$ cat config.mk
export PLATFORM = ihp-sg13g2
export DESIGN_NAME = fp_scanner
export DESIGN_NICKNAME = d
export VERILOG_FILES = /design/src/rtl/fp_scan_pkg.sv /design/src/rtl/fp_shadow_ram.sv /design/src/rtl/fp_scanner.sv
export SDC_FILE = /design/constraint.sdc
export NUM_CORES = 1
export LEC_CHECK = 0
export BUFFER_PORTS_ARGS = -buffer_cell sg13g2_buf_4
export CELL_PAD_IN_SITES_DETAIL_PLACEMENT = 1
export CELL_PAD_IN_SITES_GLOBAL_PLACEMENT = 2
export CORE_MARGIN = 20
export CORE_UTILIZATION = 40
export CTS_CLUSTER_SIZE = 7
export DETAILED_ROUTE_END_ITERATION = 10
export PLACE_DENSITY_LB_ADDON = 0.1
export SLEW_MARGIN = 0
export SYNTH_ARGS = -nofsm -noshare
export SYNTH_HDL_FRONTEND = slang
export SYNTH_HIERARCHICAL = 1
export SYNTH_SLANG_ARGS = --single-unit
$ cat constraint.sdc
create_clock -name clk1 -period 1.6 [get_ports clk1]
set_input_delay 0 -clock clk1 [delete_from_list [all_inputs] [get_ports clk1]]
set_output_delay 0 -clock clk1 [all_outputs]
set_load 0.01 [all_outputs]
$ cat src/rtl/fp_scan_pkg.sv
// Shared types and constants for the front-panel readback scanner.
package fp_scan_pkg;

    localparam int DATA_W    = 8;   // fpd bus width
    localparam int SLOT_W    = 4;   // slot index width
    localparam int CNT_W     = 4;   // settle/gap phase counter width
    localparam int MAX_SLOTS = 16;  // strobe lines and shadow entries per bank

    typedef enum logic [1:0] {
        ST_IDLE,
        ST_STROBE,
        ST_GAP,
        ST_SWAP
    } state_e;

    // Readback slot assignment on the front-panel bus.
    localparam logic [SLOT_W-1:0] SLOT_PCH   = 4'd0;
    localparam logic [SLOT_W-1:0] SLOT_PCL   = 4'd1;
    localparam logic [SLOT_W-1:0] SLOT_DRH   = 4'd2;
    localparam logic [SLOT_W-1:0] SLOT_DRL   = 4'd3;
    localparam logic [SLOT_W-1:0] SLOT_ACH   = 4'd4;
    localparam logic [SLOT_W-1:0] SLOT_ACL   = 4'd5;
    localparam logic [SLOT_W-1:0] SLOT_SPH   = 4'd6;
    localparam logic [SLOT_W-1:0] SLOT_SPL   = 4'd7;
    localparam logic [SLOT_W-1:0] SLOT_IRH   = 4'd8;
    localparam logic [SLOT_W-1:0] SLOT_IRL   = 4'd9;
    localparam logic [SLOT_W-1:0] SLOT_FLAGS = 4'd10;
    localparam logic [SLOT_W-1:0] SLOT_UA0   = 4'd11;
    localparam logic [SLOT_W-1:0] SLOT_UC0   = 4'd12;
    localparam logic [SLOT_W-1:0] SLOT_UC1   = 4'd13;
    localparam logic [SLOT_W-1:0] SLOT_UC2   = 4'd14;
    localparam logic [SLOT_W-1:0] SLOT_ARH   = 4'd15;

    // Active-low one-hot strobe pattern for a slot.
    function automatic logic [MAX_SLOTS-1:0] strobe_mask(input logic [SLOT_W-1:0] slot);
        strobe_mask       = '1;
        strobe_mask[slot] = 1'b0;
    endfunction

endpackage

$ cat src/rtl/fp_shadow_ram.sv
// Double-buffered 16x8 shadow store: the scanner writes the back bank while
// the host reads a stable frame from the front bank.
module fp_shadow_ram
    import fp_scan_pkg::*;
(
    input  logic              clk1,
    input  logic              nreset,
    input  logic              bank_sel,   // selects the front bank; back is the other one
    input  logic              wr_en,
    input  logic [SLOT_W-1:0] wr_addr,
    input  logic [DATA_W-1:0] wr_data,
    input  logic [SLOT_W-1:0] rd_addr,
    input  logic              rd_valid,   // low for slots outside the scanned range
    output logic [DATA_W-1:0] rd_data
);

    logic [DATA_W-1:0] mem_q [2][MAX_SLOTS];
    logic [DATA_W-1:0] mem_d [2][MAX_SLOTS];
    logic [DATA_W-1:0] rd_data_q, rd_data_d;
    logic              back_sel;

    assign back_sel = ~bank_sel;
    assign rd_data  = rd_data_q;

    // Next-state of the storage (back-bank write) and the front-bank read.
    always_comb begin
        // NOTE: combinational blocks use blocking '=' and assign every output a default first, so no latch is inferred.
        mem_d     = mem_q;
        rd_data_d = '0;
        if (wr_en) begin
            mem_d[back_sel][wr_addr] = wr_data;
        end
        if (rd_valid) begin
            rd_data_d = mem_q[bank_sel][rd_addr];
        end
    end

    // Storage and read register.
    always_ff @(posedge clk1 or negedge nreset) begin
        // NOTE: both banks are flops with async reset so a snapshot read right after reset is defined as zero; sequential state uses non-blocking '<='.
        if (!nreset) begin
            mem_q     <= '{default: '0};
            rd_data_q <= '0;
        end else begin
            mem_q     <= mem_d;
            rd_data_q <= rd_data_d;
        end
    end

endmodule

$ cat src/rtl/fp_scanner.sv
// Front-panel readback scanner: strobes each card slot in turn, samples fpd
// into the back bank and swaps banks once per complete frame.
module fp_scanner
    import fp_scan_pkg::*;
#(
    parameter int NSLOTS = 16,  // slots scanned per frame (2..16)
    parameter int SETTLE = 4,   // strobe-low cycles before sampling (1..15)
    parameter int GAP    = 2    // all-high turnaround cycles between slots (1..15)
) (
    input  logic                 clk1,
    input  logic                 nreset,
    input  logic                 run,
    input  logic                 single,
    input  logic [DATA_W-1:0]    fpd,
    output logic [MAX_SLOTS-1:0] nfpstb,
    output logic                 busy,
    output logic                 frame_done,
    output logic [7:0]           frame_cnt,
    input  logic [SLOT_W-1:0]    rd_addr,
    output logic [DATA_W-1:0]    rd_data
);

    localparam logic [SLOT_W-1:0] LAST_SLOT   = SLOT_W'(NSLOTS - 1);
    localparam logic [CNT_W-1:0]  SETTLE_LAST = CNT_W'(SETTLE - 1);
    localparam logic [CNT_W-1:0]  GAP_LAST    = CNT_W'(GAP - 1);

    state_e                state_q, state_d;
    logic [SLOT_W-1:0]     slot_q, slot_d;
    logic [CNT_W-1:0]      cnt_q, cnt_d;
    logic                  pending_q, pending_d;
    logic                  bank_sel_q, bank_sel_d;
    logic [7:0]            frame_cnt_q, frame_cnt_d;
    logic [MAX_SLOTS-1:0]  nfpstb_q, nfpstb_d;
    logic                  busy_q, busy_d;
    logic                  frame_done_q, frame_done_d;
    logic                  wr_en;
    logic                  rd_valid;

    assign nfpstb     = nfpstb_q;
    assign busy       = busy_q;
    assign frame_done = frame_done_q;
    assign frame_cnt  = frame_cnt_q;
    assign rd_valid   = int'(rd_addr) < NSLOTS;

    // Next-state logic; strobe and status outputs are decoded from the next
    // state so they leave flops cleanly and release on reset.
    always_comb begin
        state_d     = state_q;
        slot_d      = slot_q;
        cnt_d       = cnt_q;
        pending_d   = pending_q | single;
        bank_sel_d  = bank_sel_q;
        frame_cnt_d = frame_cnt_q;
        wr_en       = 1'b0;

        case (state_q)
            ST_IDLE: begin
                if (run || pending_q || single) begin
                    state_d   = ST_STROBE;
                    slot_d    = '0;
                    cnt_d     = '0;
                    pending_d = 1'b0;
                end
            end
            ST_STROBE: begin
                if (cnt_q == SETTLE_LAST) begin
                    wr_en   = 1'b1;     // strobe is still low at this edge
                    cnt_d   = '0;
                    state_d = ST_GAP;
                end else begin
                    cnt_d = cnt_q + CNT_W'(1);
                end
            end
            ST_GAP: begin
                if (cnt_q == GAP_LAST) begin
                    cnt_d = '0;
                    if (slot_q == LAST_SLOT) begin
                        state_d     = ST_SWAP;
                        frame_cnt_d = frame_cnt_q + 8'd1;
                    end else begin
                        slot_d  = slot_q + SLOT_W'(1);
                        state_d = ST_STROBE;
                    end
                end else begin
                    cnt_d = cnt_q + CNT_W'(1);
                end
            end
            ST_SWAP: begin
                bank_sel_d = ~bank_sel_q;
                cnt_d      = '0;
                slot_d     = '0;
                if (run || pending_q) begin
                    state_d   = ST_STROBE;
                    pending_d = 1'b0;
                end else begin
                    state_d = ST_IDLE;
                end
            end
            default: state_d = ST_IDLE;
        endcase

        nfpstb_d     = (state_d == ST_STROBE) ? strobe_mask(slot_d) : '1;
        busy_d       = (state_d != ST_IDLE);
        frame_done_d = (state_d == ST_SWAP);
    end

    // State, counters and registered outputs.
    always_ff @(posedge clk1 or negedge nreset) begin
        if (!nreset) begin
            state_q      <= ST_IDLE;
            slot_q       <= '0;
            cnt_q        <= '0;
            pending_q    <= 1'b0;
            bank_sel_q   <= 1'b0;
            frame_cnt_q  <= '0;
            nfpstb_q     <= '1;
            busy_q       <= 1'b0;
            frame_done_q <= 1'b0;
        end else begin
            state_q      <= state_d;
            slot_q       <= slot_d;
            cnt_q        <= cnt_d;
            pending_q    <= pending_d;
            bank_sel_q   <= bank_sel_d;
            frame_cnt_q  <= frame_cnt_d;
            nfpstb_q     <= nfpstb_d;
            busy_q       <= busy_d;
            frame_done_q <= frame_done_d;
        end
    end

    fp_shadow_ram u_shadow (
        .clk1     (clk1),
        .nreset   (nreset),
        .bank_sel (bank_sel_q),
        .wr_en    (wr_en),
        .wr_addr  (slot_q),
        .wr_data  (fpd),
        .rd_addr  (rd_addr),
        .rd_valid (rd_valid),
        .rd_data  (rd_data)
    );

endmodule

$ cat ihp-sg13g2_excerpts/config.mk
# From ihp-sg13g2/config.mk (excerpt)
# A value set with ?= is a default, which the design's own settings replace.
export DONT_USE_CELLS += \
sg13g2_lgcp_1 \
sg13g2_sighold \
sg13g2_slgcp_1 \
sg13g2_dfrbp_2
export IO_PLACER_V ?= Metal2
export IO_PLACER_H ?= Metal3
export CORE_MARGIN ?= 17.5
export PLACE_DENSITY ?= 0.65
export MIN_ROUTING_LAYER    ?= Metal2
export MAX_ROUTING_LAYER    ?= Metal5
$ cat ihp-sg13g2_excerpts/tech.lef
# From ihp-sg13g2/lef/sg13g2_tech.lef (excerpt)
LAYER Metal2
  TYPE ROUTING ;
  DIRECTION VERTICAL ;
  PITCH 0.48 ;
  WIDTH 0.20 ;
END Metal2
LAYER Metal3
  TYPE ROUTING ;
  DIRECTION HORIZONTAL ;
  PITCH 0.42 ;
  WIDTH 0.20 ;
END Metal3
LAYER Metal4
  TYPE ROUTING ;
  DIRECTION VERTICAL ;
  PITCH 0.48 ;
  WIDTH 0.20 ;
END Metal4
LAYER Metal5
  TYPE ROUTING ;
  DIRECTION HORIZONTAL ;
  PITCH 0.42 ;
  WIDTH 0.20 ;
END Metal5
# From ihp-sg13g2/lef/sg13g2_stdcell.lef (excerpt)
SITE CoreSite
  CLASS CORE ;
  SIZE 0.48 BY 3.78 ;
END CoreSite
$ cat ihp-sg13g2_excerpts/setRC.tcl
# From ihp-sg13g2/setRC.tcl (excerpt)
# kohm/um and pF/um, for estimates until the routed wires are extracted.
set_layer_rc -layer Metal2 -resistance 2.53519E-03 -capacitance 1.69121E-04
set_layer_rc -layer Metal3 -resistance 1.54329E-03 -capacitance 1.82832E-04
set_layer_rc -layer Metal4 -resistance 6.31424E-04 -capacitance 1.66454E-04
set_layer_rc -layer Metal5 -resistance 6.84051E-04 -capacitance 8.57431E-05
set_wire_rc -signal -resistance 2.07259E-03 -capacitance 1.73072E-04
set_wire_rc -clock -resistance 2.48603E-03 -capacitance 1.44812E-04
$ cat ihp-sg13g2_excerpts/cells.lib
/* Excerpt of the cell library that the flow read, with its values unchanged. It holds, for a
   selection of cell families, the type with the most total area after synthesis (run 1). Some cells
   of the worst setup path after layout (run 1) are included. Some of that path's arcs have their
   delay table, with only the index points near the path's slews and loads. Of an arc's conditions,
   only those that set its delay on the path are kept. Everything else is left out. */
/* ihp-sg13g2/lib/sg13g2_stdcell_typ_1p20V_25C.lib */
library (sg13g2_stdcell_typ_1p20V_25C) {
  delay_model : table_lookup;
  capacitive_load_unit (1,pf);
  leakage_power_unit : "1pW";
  time_unit : "1ns";
  voltage_unit : "1V";
  input_threshold_pct_fall : 50;
  input_threshold_pct_rise : 50;
  nom_temperature : 25;
  nom_voltage : 1.2;
  output_threshold_pct_fall : 50;
  output_threshold_pct_rise : 50;
  slew_lower_threshold_pct_fall : 20;
  slew_lower_threshold_pct_rise : 20;
  slew_upper_threshold_pct_fall : 80;
  slew_upper_threshold_pct_rise : 80;
  operating_conditions (sg13g2_stdcell_typ_1p20V_25C) {
    process : 1;
    temperature : 25;
    voltage : 1.2;
  }
  lu_table_template (TIMING_DELAY_7x7ds1) {
    variable_1 : input_net_transition;
    variable_2 : total_output_net_capacitance;
  }
  cell (sg13g2_and2_2) {
    area : 10.8864;
    pin (X) {
      direction : "output";
      function : "(A*B)";
      timing () {
        related_pin : "A";
        timing_sense : positive_unate;
        timing_type : combinational;
        cell_rise (TIMING_DELAY_7x7ds1) {
          index_1 ("0.0186, 0.0966, 0.174");
          index_2 ("0.001, 0.0468");
          values ( \
            "0.0820807, 0.159907", \
            "0.118442, 0.19711", \
            "0.144467, 0.225039" \
          );
        }
      }
    }
    pin (A) {
      direction : "input";
      capacitance : 0.00253864;
      rise_capacitance : 0.00254264;
      fall_capacitance : 0.00253463;
    }
    pin (B) {
      direction : "input";
      capacitance : 0.00255322;
      rise_capacitance : 0.00261141;
      fall_capacitance : 0.00249503;
    }
  }
  cell (sg13g2_buf_1) {
    area : 7.2576;
    pin (X) {
      direction : "output";
      function : "A";
      timing () {
        related_pin : "A";
        timing_sense : positive_unate;
        timing_type : combinational;
        cell_fall (TIMING_DELAY_7x7ds1) {
          index_1 ("0.0186, 0.0966, 0.174");
          index_2 ("0.0234, 0.039, 0.0648");
          values ( \
            "0.107891, 0.142774, 0.200168", \
            "0.142136, 0.177085, 0.234525", \
            "0.163464, 0.198522, 0.256115" \
          );
        }
      }
    }
    pin (A) {
      direction : "input";
      capacitance : 0.00226339;
      rise_capacitance : 0.00229273;
      fall_capacitance : 0.00223405;
    }
  }
  cell (sg13g2_buf_8) {
    area : 23.5872;
    cell_leakage_power : 692.69;
    pin (X) {
      direction : "output";
      function : "A";
    }
    pin (A) {
      direction : "input";
      capacitance : 0.00856578;
      rise_capacitance : 0.00870885;
      fall_capacitance : 0.00842272;
    }
  }
  cell (sg13g2_dfrbpq_1) {
    area : 48.9888;
    cell_leakage_power : 510.516;
    pin (Q) {
      direction : "output";
      function : "IQ";
    }
    pin (CLK) {
      direction : "input";
      capacitance : 0.00276968;
      rise_capacitance : 0.00296935;
      fall_capacitance : 0.00253673;
    }
    pin (D) {
      direction : "input";
      capacitance : 0.00141962;
      rise_capacitance : 0.00140953;
      fall_capacitance : 0.00142972;
    }
    pin (RESET_B) {
      direction : "input";
      capacitance : 0.00508666;
      rise_capacitance : 0.00509659;
      fall_capacitance : 0.00507838;
    }
    ff (IQ,IQN) {
      clear : "RESET_B'";
      clocked_on : "CLK";
      next_state : "D";
    }
  }
  cell (sg13g2_mux2_1) {
    area : 18.144;
    cell_leakage_power : 246.339;
    pin (X) {
      direction : "output";
      function : "(!S*A0)+(S*A1)";
      timing () {
        related_pin : "S";
        timing_sense : negative_unate;
        timing_type : combinational;
        when : "(A0 * !A1)";
        cell_fall (TIMING_DELAY_7x7ds1) {
          index_1 ("0.0186, 0.0966, 0.174");
          index_2 ("0.001, 0.0234");
          values ( \
            "0.138607, 0.204684", \
            "0.171992, 0.237997", \
            "0.193266, 0.259153" \
          );
        }
      }
    }
    pin (A0) {
      direction : "input";
      capacitance : 0.00278055;
      rise_capacitance : 0.00282301;
      fall_capacitance : 0.00273808;
    }
    pin (A1) {
      direction : "input";
      capacitance : 0.00288461;
      rise_capacitance : 0.0029269;
      fall_capacitance : 0.00284232;
    }
    pin (S) {
      direction : "input";
      capacitance : 0.00505031;
      rise_capacitance : 0.00509659;
      fall_capacitance : 0.00500403;
    }
  }
  cell (sg13g2_nand3_1) {
    area : 9.072;
    pin (Y) {
      direction : "output";
      function : "!(A*B*C)";
      timing () {
        related_pin : "C";
        timing_sense : negative_unate;
        timing_type : combinational;
        cell_fall (TIMING_DELAY_7x7ds1) {
          index_1 ("0.0186, 0.0966");
          index_2 ("0.001, 0.0234");
          values ( \
            "0.0571511, 0.192513", \
            "0.0828929, 0.223763" \
          );
        }
      }
    }
    pin (A) {
      direction : "input";
      capacitance : 0.00287977;
      rise_capacitance : 0.00291574;
      fall_capacitance : 0.0028438;
    }
    pin (B) {
      direction : "input";
      capacitance : 0.00300949;
      rise_capacitance : 0.00311491;
      fall_capacitance : 0.00290407;
    }
    pin (C) {
      direction : "input";
      capacitance : 0.00297917;
      rise_capacitance : 0.00310025;
      fall_capacitance : 0.00285809;
    }
  }
  cell (sg13g2_nor2b_2) {
    area : 12.7008;
    pin (Y) {
      direction : "output";
      function : "!(A+!B_N)";
      timing () {
        related_pin : "B_N";
        timing_sense : positive_unate;
        timing_type : combinational;
        cell_rise (TIMING_DELAY_7x7ds1) {
          index_1 ("0.0186, 0.0966");
          index_2 ("0.001, 0.0468");
          values ( \
            "0.0785573, 0.213982", \
            "0.116584, 0.252127" \
          );
        }
      }
    }
    pin (A) {
      direction : "input";
      capacitance : 0.00567165;
      rise_capacitance : 0.00582798;
      fall_capacitance : 0.00551533;
    }
    pin (B_N) {
      direction : "input";
      capacitance : 0.00268047;
      rise_capacitance : 0.00272502;
      fall_capacitance : 0.00263592;
    }
  }
  cell (sg13g2_o21ai_1) {
    area : 9.072;
    cell_leakage_power : 126.64;
    pin (Y) {
      direction : "output";
      function : "!((A1+A2)*B1)";
    }
    pin (A1) {
      direction : "input";
      capacitance : 0.00337155;
      rise_capacitance : 0.00346418;
      fall_capacitance : 0.00327892;
    }
    pin (A2) {
      direction : "input";
      capacitance : 0.0033406;
      rise_capacitance : 0.00352754;
      fall_capacitance : 0.00315366;
    }
    pin (B1) {
      direction : "input";
      capacitance : 0.00320963;
      rise_capacitance : 0.00329962;
      fall_capacitance : 0.00311964;
    }
  }
}
Use of the excerpt's cells after synthesis (run 1) --
Instances and area:
- dfrbpq_1 | count 302, area of all instances 14794.6 sq um
- mux2_1 | count 285, area of all instances 5171.0 sq um
- buf_8 | count 14, area of all instances 330.2 sq um
- buf_1 | count 42, area of all instances 304.8 sq um
- o21ai_1 | count 28, area of all instances 254.0 sq um
- nand3_1 | count 23, area of all instances 208.7 sq um
- nor2b_2 | count 2, area of all instances 25.4 sq um
- types not in the excerpt (29) | count 327, area of all instances 4851.3 sq um
- total | count 1023, area of all instances 25940.1 sq um

Slew, load and delay along the final worst setup path (run 1) --
Loads are pin plus wire capacitance. Wire resistance can move a delay away from a plain table lookup.
Launch: path kind reg2reg, launch clock arrival 0.3211 ns
Arc by arc:
- dfrbpq_1 | timing arc CLK -> Q, transitions rise -> rise, input wire delay 0.0000 ns, slew at the input 0.0261 ns, fanout 7, output load 0.0280 pF, cell delay 0.2377 ns
- nor2b_1 | timing arc B_N -> Y, transitions rise -> rise, input wire delay 0.0005 ns, slew at the input 0.1193 ns, fanout 2, output load 0.0081 pF, cell delay 0.1534 ns
- and2_2 | timing arc A -> X, transitions rise -> rise, input wire delay 0.0001 ns, slew at the input 0.0963 ns, fanout 6, output load 0.0300 pF, cell delay 0.1678 ns
- nor2b_2 | timing arc B_N -> Y, transitions rise -> rise, input wire delay 0.0007 ns, slew at the input 0.0774 ns, fanout 4, output load 0.0178 pF, cell delay 0.1568 ns
- nand3_1 | timing arc C -> Y, transitions rise -> fall, input wire delay 0.0000 ns, slew at the input 0.0898 ns, fanout 1, output load 0.0030 pF, cell delay 0.0932 ns
- buf_1 | timing arc A -> X, transitions fall -> fall, input wire delay 0.0000 ns, slew at the input 0.0718 ns, fanout 4, output load 0.0300 pF, cell delay 0.1458 ns
- nor2_2 | timing arc A -> Y, transitions fall -> rise, input wire delay 0.0002 ns, slew at the input 0.0987 ns, fanout 1, output load 0.0043 pF, cell delay 0.0741 ns
- buf_4 | timing arc A -> X, transitions rise -> rise, input wire delay 0.0000 ns, slew at the input 0.0562 ns, fanout 8, output load 0.0765 pF, cell delay 0.1508 ns
- mux2_1 | timing arc S -> X, transitions rise -> fall, input wire delay 0.0037 ns, slew at the input 0.0919 ns, fanout 1, output load 0.0026 pF, cell delay 0.1746 ns
End of the path: arrival 1.6806 ns, data required time 1.8019 ns, path slack 0.1212 ns

==> impl_metrics.tcl, run 1 <==
set metrics [dict create \
    overflow 0 \
    n_antenna_cell 0 \
    sw_frac_of_total 0.1506 \
    power_switching_mw 2.736 \
    rsz0062_at_grt "true" \
    wl_metal3_mm 23.81 \
    drive_above_1_share 0.1520 \
    stdcell_area_um2 29890 \
    yosysUniqueCellTypes 36 \
    wl_metal2_mm 27.04 \
    maxSlewViolCount 0 \
    clkLatencyLatePin_ps 320 \
    cts-buffers-inserted 53 \
    reg2regPathDepth 8 \
    crit_type "reg2reg" \
    area_growth_pct 15.24 \
    die_area_um2 86820 \
    gp_congestion 0.4750 \
    fanout_violations 0 \
    worstReg2RegStart "state_q[0]$_DFF_PN0_" \
    p_per_area_nw_per_um2 607.7 \
    hold_end "u_shadow/rd_data[6]$_DFF_PN0_" \
    grt_usage 0.07824 \
    die_h_um 294.7 \
    place_hpwl_mm 37.39 \
    cts.sinks 302 \
    max_freq_mhz 676.2 \
    avgRoutedWirePerCell_um 41.30 \
    period_minus_slack_ps 1479 \
    yosys_most_used_dff "dfrbpq_1" \
    yosys.area.top_type_share 0.5703 \
    vdd_ir_drop_max_uv 4989 \
    drcViolationCount 0 \
    pwr-share-comb 0.037 \
    fin_nets 1249 \
    grt_pass1_vias 9735 \
    grt_max_degree 9 \
    wl_mm 51.09 \
    finalHoldViolations 0 \
    dr_total_vias 8510 \
    intPower_mw 15.43 \
    skew_ps 6.680 \
    crit_path_max_fanout 8 \
    reg2reg_slack_ps 120 \
    fin_tns_setup_ps 0 \
    clkTransAtPathRegs_ps 30 \
    totalPowerFinal_mw 18.17 \
    clockBufferDepth 3 \
    synth_nets 1039 \
    startpoint "state_q[0]$_DFF_PN0_" \
    synth-seq-area-share 0.5703 \
    setup_violations 0 \
    drv_cap 0 \
    ant_nets 0 \
    period_share 0.9242 \
    crit_arrival_ps 1680 \
    rows 66 \
    netlist_instances 1023 \
    drtIter0Drc 323 \
    clockPowerShare 0.395 \
    required_ps 1800 \
    slew_headroom 0.8807 \
    yosysTopAreaCell "dfrbpq_1" \
    reg2reg_to "u_shadow/mem_q[100]$_DFFE_PN0P_" \
    status "complete, no violations" \
    synth_seq_cells 302 \
    crit_path_end_kind "flip-flop" \
    syn_area_um2 25940 \
    grt_pass1_wl_mm 76.62 \
    first_pass_iters 4 \
    p_leak_nw 2254 \
    initial_utilization 0.4087 \
    hold_depth 3 \
    via_per_inst 6.880 \
    antenna_found_initial 0 \
    synth.area.top_cells "dfrbpq_1, mux2_1, mux4_1" \
    min-delay-start "rd_addr[3]" \
    cts_tree "built" \
    die_w_um 294.7 \
    min_path_type "in2reg" \
    crit_path_start_kind "flip-flop" \
    wl_metal4_um 244 \
    yosysWarnings 4 \
    core_area_um2 63470 \
    power_frac_seq 0.568 \
    io_buffers 49 \
    htreeDepth 3 \
    num_io_pins 50 \
    n_fill_cell 3693 \
    synth.avg_cell_area_um2 25.36 \
    root_buffer "buf_8" \
    taps 0 \
    dpl_cell_area_um2 27180 \
    tightest_slew_ps 299.1 \
]
-- how the worst max path moves through the flow --
stage / endpoint / cells past startpoint
floorplan: u_shadow/mem_q[100]$_DFFE_PN0P_ / 8
global placement: nfpstb[9]$_DFF_PN1_ / 7
detailed placement: u_shadow/mem_q[71]$_DFFE_PN0P_ / 8
CTS: u_shadow/mem_q[68]$_DFFE_PN0P_ / 8
global route: nfpstb[14]$_DFF_PN1_ / 9
finish: u_shadow/mem_q[100]$_DFFE_PN0P_ / 8
-- cell type report --
class / count / area [µm²] / share of cell area
multi-input cells: 594 / 9820 / 0.3285
repair buffers: 256 / 2693 / 0.09007
tie cells: 1 / 7.258 / 0.0002428
flip-flops and latches: 302 / 14790 / 0.4949
clock buffers: 58 / 2435 / 0.08145
clock inverters: 1 / 5.443 / 0.0001821
inverters: 25 / 139.7 / 0.004673
-- routing by layer --
metal,vias to the layer above,GRT usage,share of wire
Metal3,27,0.1339,0.47
Metal5,-,0,0
Metal1,4390,-,-
Metal4,0,0,0.0048
Metal2,4093,0.1836,0.53
-- stage by stage --
| stage | instances | utilization | hold slack (ps) | setup WS, ps |
|---|---|---|---|---|
| detailed placement | 1161 | 0.4282 | 206.1 | 19.64 |
| floorplan | 1023 | - | 97.01 | 129.9 |
| global placement | 1161 | 0.4282 | 196.6 | 31.20 |
| finish | 1237 | 0.4710 | 18.56 | 121.2 |
| global route | 1237 | 0.4710 | 20.90 | -18.67 |
| CTS | 1231 | 0.4695 | 3.409 | 0.8091 |
-- power groups by stage --
stage / clock (mW) / combinational (mW) / sequential (mW)
6_report: 7.18 / 0.672 / 10.3
5_1_grt: 7.56 / 0.733 / 10.3
4_1_cts: 7.26 / 0.686 / 10.3
3_5_place_dp: 0 / 0.667 / 10.4
3_3_place_gp: 0 / 0.665 / 10.4
2_1_floorplan: 0 / 0.381 / 10.4
-- registers in the layout (all words and copies together), names as in the netlist --
signal	cells
pending_q	1
frame_cnt	8
state_q	2
u_shadow/rd_data	8
bank_sel_q	1
slot_q	4
u_shadow/mem_q	256
frame_done	1
nfpstb	16
cnt_q	4
busy	1
-- placed cells by master, fill, tap and decap left out, types with 8 or more instances in the layout --
cell type and instances:
dfrbpq_1 302, mux2_1 285, buf_1 132, buf_4 60, mux4_1 59, buf_16 49
buf_2 39, nor2_1 31, o21ai_1 28, nand2_1 27, inv_1 24, nand3_1 23
buf_8 23, nand2b_1 20, nor3_1 15, nor2b_1 12, dlygate4sd3_1 11, a22oi_1 10
and2_1 10, nor4_1 8, xnor2_1 8
-- Yosys cell counts (all sizes together), types with 7 or more instances --
master / count
dfrbpq: 302
mux2: 285
buf: 101
mux4: 59
nor2: 36
nand2: 30
o21ai: 28
inv: 25
nand3: 23
nand2b: 20
nor3: 16
nor2b: 15
and2: 11
a22oi: 10
nor4: 9
or2: 8
xnor2: 8
a21o: 7
a21oi: 7
-- logic make-up (layout without fill, tap and decap cells) --
logic type | after synthesis | in the layout | share of synthesized area
AND/OR/NAND/NOR | 182 | 182 | 0.06302
other | 1 | 1 | 0.0002798
AO/OA/AOI/OAI | 57 | 57 | 0.02265
multiplexers | 344 | 344 | 0.2860
XOR/XNOR | 11 | 11 | 0.006155
flip-flops | 302 | 302 | 0.5703
buffers and inverters | 126 | 340 | 0.05155
-- critical path: stages (launching register included) --
cell and delay [ps]:
dfrbpq_1 240, nor2b_1 150, and2_2 170, nor2b_2 160
nand3_1 90, buf_1 150, nor2_2 70, buf_4 150
mux2_1 170
-- repair_timing --
item	CTS	global route
setup buffers	0	6
hold buffers	11	0
setup endpoints to repair	0	266
gates resized for setup	0	10
endpoints found under the hold margin	41	0
Note: power is estimated with default switching activity, not from simulation.
==> run 2: changes to the inputs <==
--- a/config.mk
+++ b/config.mk
@@ -5,6 +5,7 @@
 export SDC_FILE = /design/constraint.sdc
 export NUM_CORES = 1
 export LEC_CHECK = 0
+export ABC_AREA = 1
 export BUFFER_PORTS_ARGS = -buffer_cell sg13g2_buf_4
 export CELL_PAD_IN_SITES_DETAIL_PLACEMENT = 1
 export CELL_PAD_IN_SITES_GLOBAL_PLACEMENT = 2
==> run 2 against run 1 <==
  * First-iteration DRC count up 48%
  * Register-to-register slack better by 20 ps
  * Core utilization down 0.72 points
  * Largest cell class unchanged
  * Critical endpoint is now u_shadow/mem_q[239]$_DFFE_PN0P_
  * Highest routed layer unchanged
  * Largest power group unchanged
  * Final cell count up 61%
  * Clock power up 0.8%
  * Via count up 46%
==> impl_metrics.tcl, run 2 <==
set metrics [dict create \
    place_hpwl_mm 47.57 \
    grt_pass1_wl_mm 94.89 \
    max_freq_mhz 683.6 \
    netlist_instances 1732 \
    period_share 0.9143 \
    synth.area.top_cells "dfrbpq_1, nand2_1, o21ai_1" \
    power_switching_mw 4.618 \
    p_per_area_nw_per_um2 671.1 \
    clkTransAtPathRegs_ps 20 \
    synth_most_common_cell "nand2_1" \
    taps 0 \
    yosysWarnings 4 \
    die_area_um2 91740 \
    fin_tns_setup_ps 0 \
    die_w_um 302.9 \
    rsz0062_at_grt "false" \
    htreeDepth 3 \
    antenna_found_initial 0 \
    tightest_slew_ps 380.1 \
    sw_frac_of_total 0.2198 \
    largest_reg_flops 256 \
    crit_path_end_kind "flip-flop" \
    status "complete, no violations" \
    vdd_ir_drop_max_uv 14390 \
    fin_nets 2004 \
    first_pass_iters 5 \
    core_area_um2 67490 \
    syn_area_um2 27640 \
    clockPowerShare 0.345 \
    cts_post_setup_buffers_inserted 0 \
    drv_cap 0 \
    io_buffers 49 \
    crit_type "reg2reg" \
    yosys.area.top_type_share 0.5352 \
    power_frac_seq 0.507 \
    layout_common_cells "nand2_1, dfrbpq_1, o21ai_1" \
    grt_max_degree 9 \
    layout_commonest_cell "nand2_1" \
    finalHoldViolations 0 \
    synth-seq-area-share 0.5352 \
    setup_violations 0 \
    totalPowerFinal_mw 21.01 \
    intPower_mw 16.39 \
    synth_common_cells "nand2_1, dfrbpq_1, o21ai_1, nand3_1, inv_1" \
    num_io_pins 50 \
    top_register "u_shadow/mem_q" \
    rows 68 \
    overflow 0 \
    synth.avg_cell_area_um2 15.96 \
    stdcell_area_um2 31300 \
    crit_arrival_ps 1660 \
    layout_setup_ws_ps 137.1 \
    cts.sinks 302 \
    drive_above_1_share 0.1315 \
    slew_headroom 0.8484 \
    die_h_um 302.9 \
    maxSlewViolCount 0 \
    period_minus_slack_ps 1463 \
    pre_cts_slack_ps 40.28 \
    final_util 0.4638 \
    yosysTopAreaCell "dfrbpq_1" \
    worstReg2RegStart "state_q[0]$_DFF_PN0_" \
    drtIter0Drc 477 \
    startpoint "state_q[0]$_DFF_PN0_" \
    synth_seq_cells 302 \
    clockBufferDepth 3 \
    required_ps 1800 \
    yosys_most_used_dff "dfrbpq_1" \
    holdWs_ps 25.28 \
    grt_pass1_vias 13210 \
    ant_nets 0 \
    cts_tree "built" \
    clkLatencyLatePin_ps 340 \
    synth_nets 1748 \
    min_path_type "in2reg" \
    n_antenna_cell 0 \
    p_leak_nw 2313 \
    dr_total_vias 12380 \
    root_buffer "buf_8" \
    pwr-share-comb 0.148 \
    fin_cells 1992 \
    grt_usage 0.08784 \
    gp_congestion 0.4767 \
    wl_mm 62.29 \
    yosysUniqueCellTypes 30 \
    dp_cells 1928 \
    fanout_violations 0 \
    avgRoutedWirePerCell_um 31.27 \
    skew_ps 11.53 \
    min-delay-start "fpd[0]" \
    area_growth_pct 13.23 \
    cts-buffers-inserted 53 \
    dpl_cell_area_um2 28760 \
    crit_path_max_fanout 8 \
    drcViolationCount 0 \
    initial_utilization 0.4096 \
    crit_path_start_kind "flip-flop" \
    via_per_inst 6.216 \
]
-- run 2: cell types whose count changed after synthesis, moves of 17 or more --
| cell | change |
|---|---|
| mux4_1 | -59 |
| mux2_1 | -285 |
| nand2_1 | +359 |
| inv_1 | +80 |
| buf_4 | +23 |
| nand3_1 | +143 |
| o21ai_1 | +273 |
| a21oi_1 | +45 |
| nand2b_1 | +74 |
| buf_8 | +17 |
| nor2_1 | +32 |
| nand2_2 | +57 |
-- run 2: critical path, stage by stage (launching register included) --
cell      delay (ps)
dfrbpq_1         230
inv_2             50
nor2_2            90
nand3_1          130
inv_1             70
nand2_1           90
inv_4             90
buf_1            160
nand2_2          130
buf_1            170
nand2_1           70
o21ai_1           50
-- run 2: worst paths after layout --
kind	end	slack, ps	cells after the start
worst max-delay path	u_shadow/mem_q[239]$_DFFE_PN0P_	140	11
worst min-delay path	u_shadow/mem_q[240]$_DFFE_PN0P_	30	3
worst max register to register	u_shadow/mem_q[239]$_DFFE_PN0P_	140	11
worst min register to register	u_shadow/mem_q[167]$_DFFE_PN0P_	290	2
max in group asynchronous	u_shadow/mem_q[177]$_DFFE_PN0P_	630	5
min in group asynchronous	u_shadow/mem_q[252]$_DFFE_PN0P_	290	2
-- run 2: layout make-up --
cell class | count | area [µm²]
Clock buffer | 58 | 2435
Clock inverter | 1 | 5.443
Fill cell | 4567 | 36190
Inverter | 114 | 662.3
Multi-Input combinational cell | 1193 | 10370
Sequential cell | 302 | 14790
Tie cell | 1 | 7.258
Timing Repair Buffer | 323 | 3030
-- run 2: cell families after synthesis --
group / after synthesis / synth area share
other: 1 / 0.0002625
AO/OA/AOI/OAI: 355 / 0.1168
XOR/XNOR: 10 / 0.005251
flip-flops: 302 / 0.5352
AND/OR/NAND/NOR: 828 / 0.2528
buffers and inverters: 236 / 0.08966
-- run 2: layer usage --
metal	GRT usage	up-vias	wire, µm
Metal5	0	-	0
Metal3	0.1408	115	27670
Metal2	0.2180	5872	33820
Metal1	-	6396	-
Metal4	0.0004162	0	794
-- run 2: power groups by stage --
stage               clock network (mW)  logic [mW]  registers (mW)
detailed placement                   0        3.10            10.7
CTS                               7.31        3.15            10.7
global route                      7.59        3.48            10.7
finish                            7.24        3.11            10.7
floorplan                            0        2.04            10.6
global placement                     0        3.05            10.7
-- run 2: what timing repair did --
item,in CTS,in global routing
hold endpoints to repair,16,0
resized for setup,0,5
hold buffers,5,0
endpoints found under the setup margin,0,66
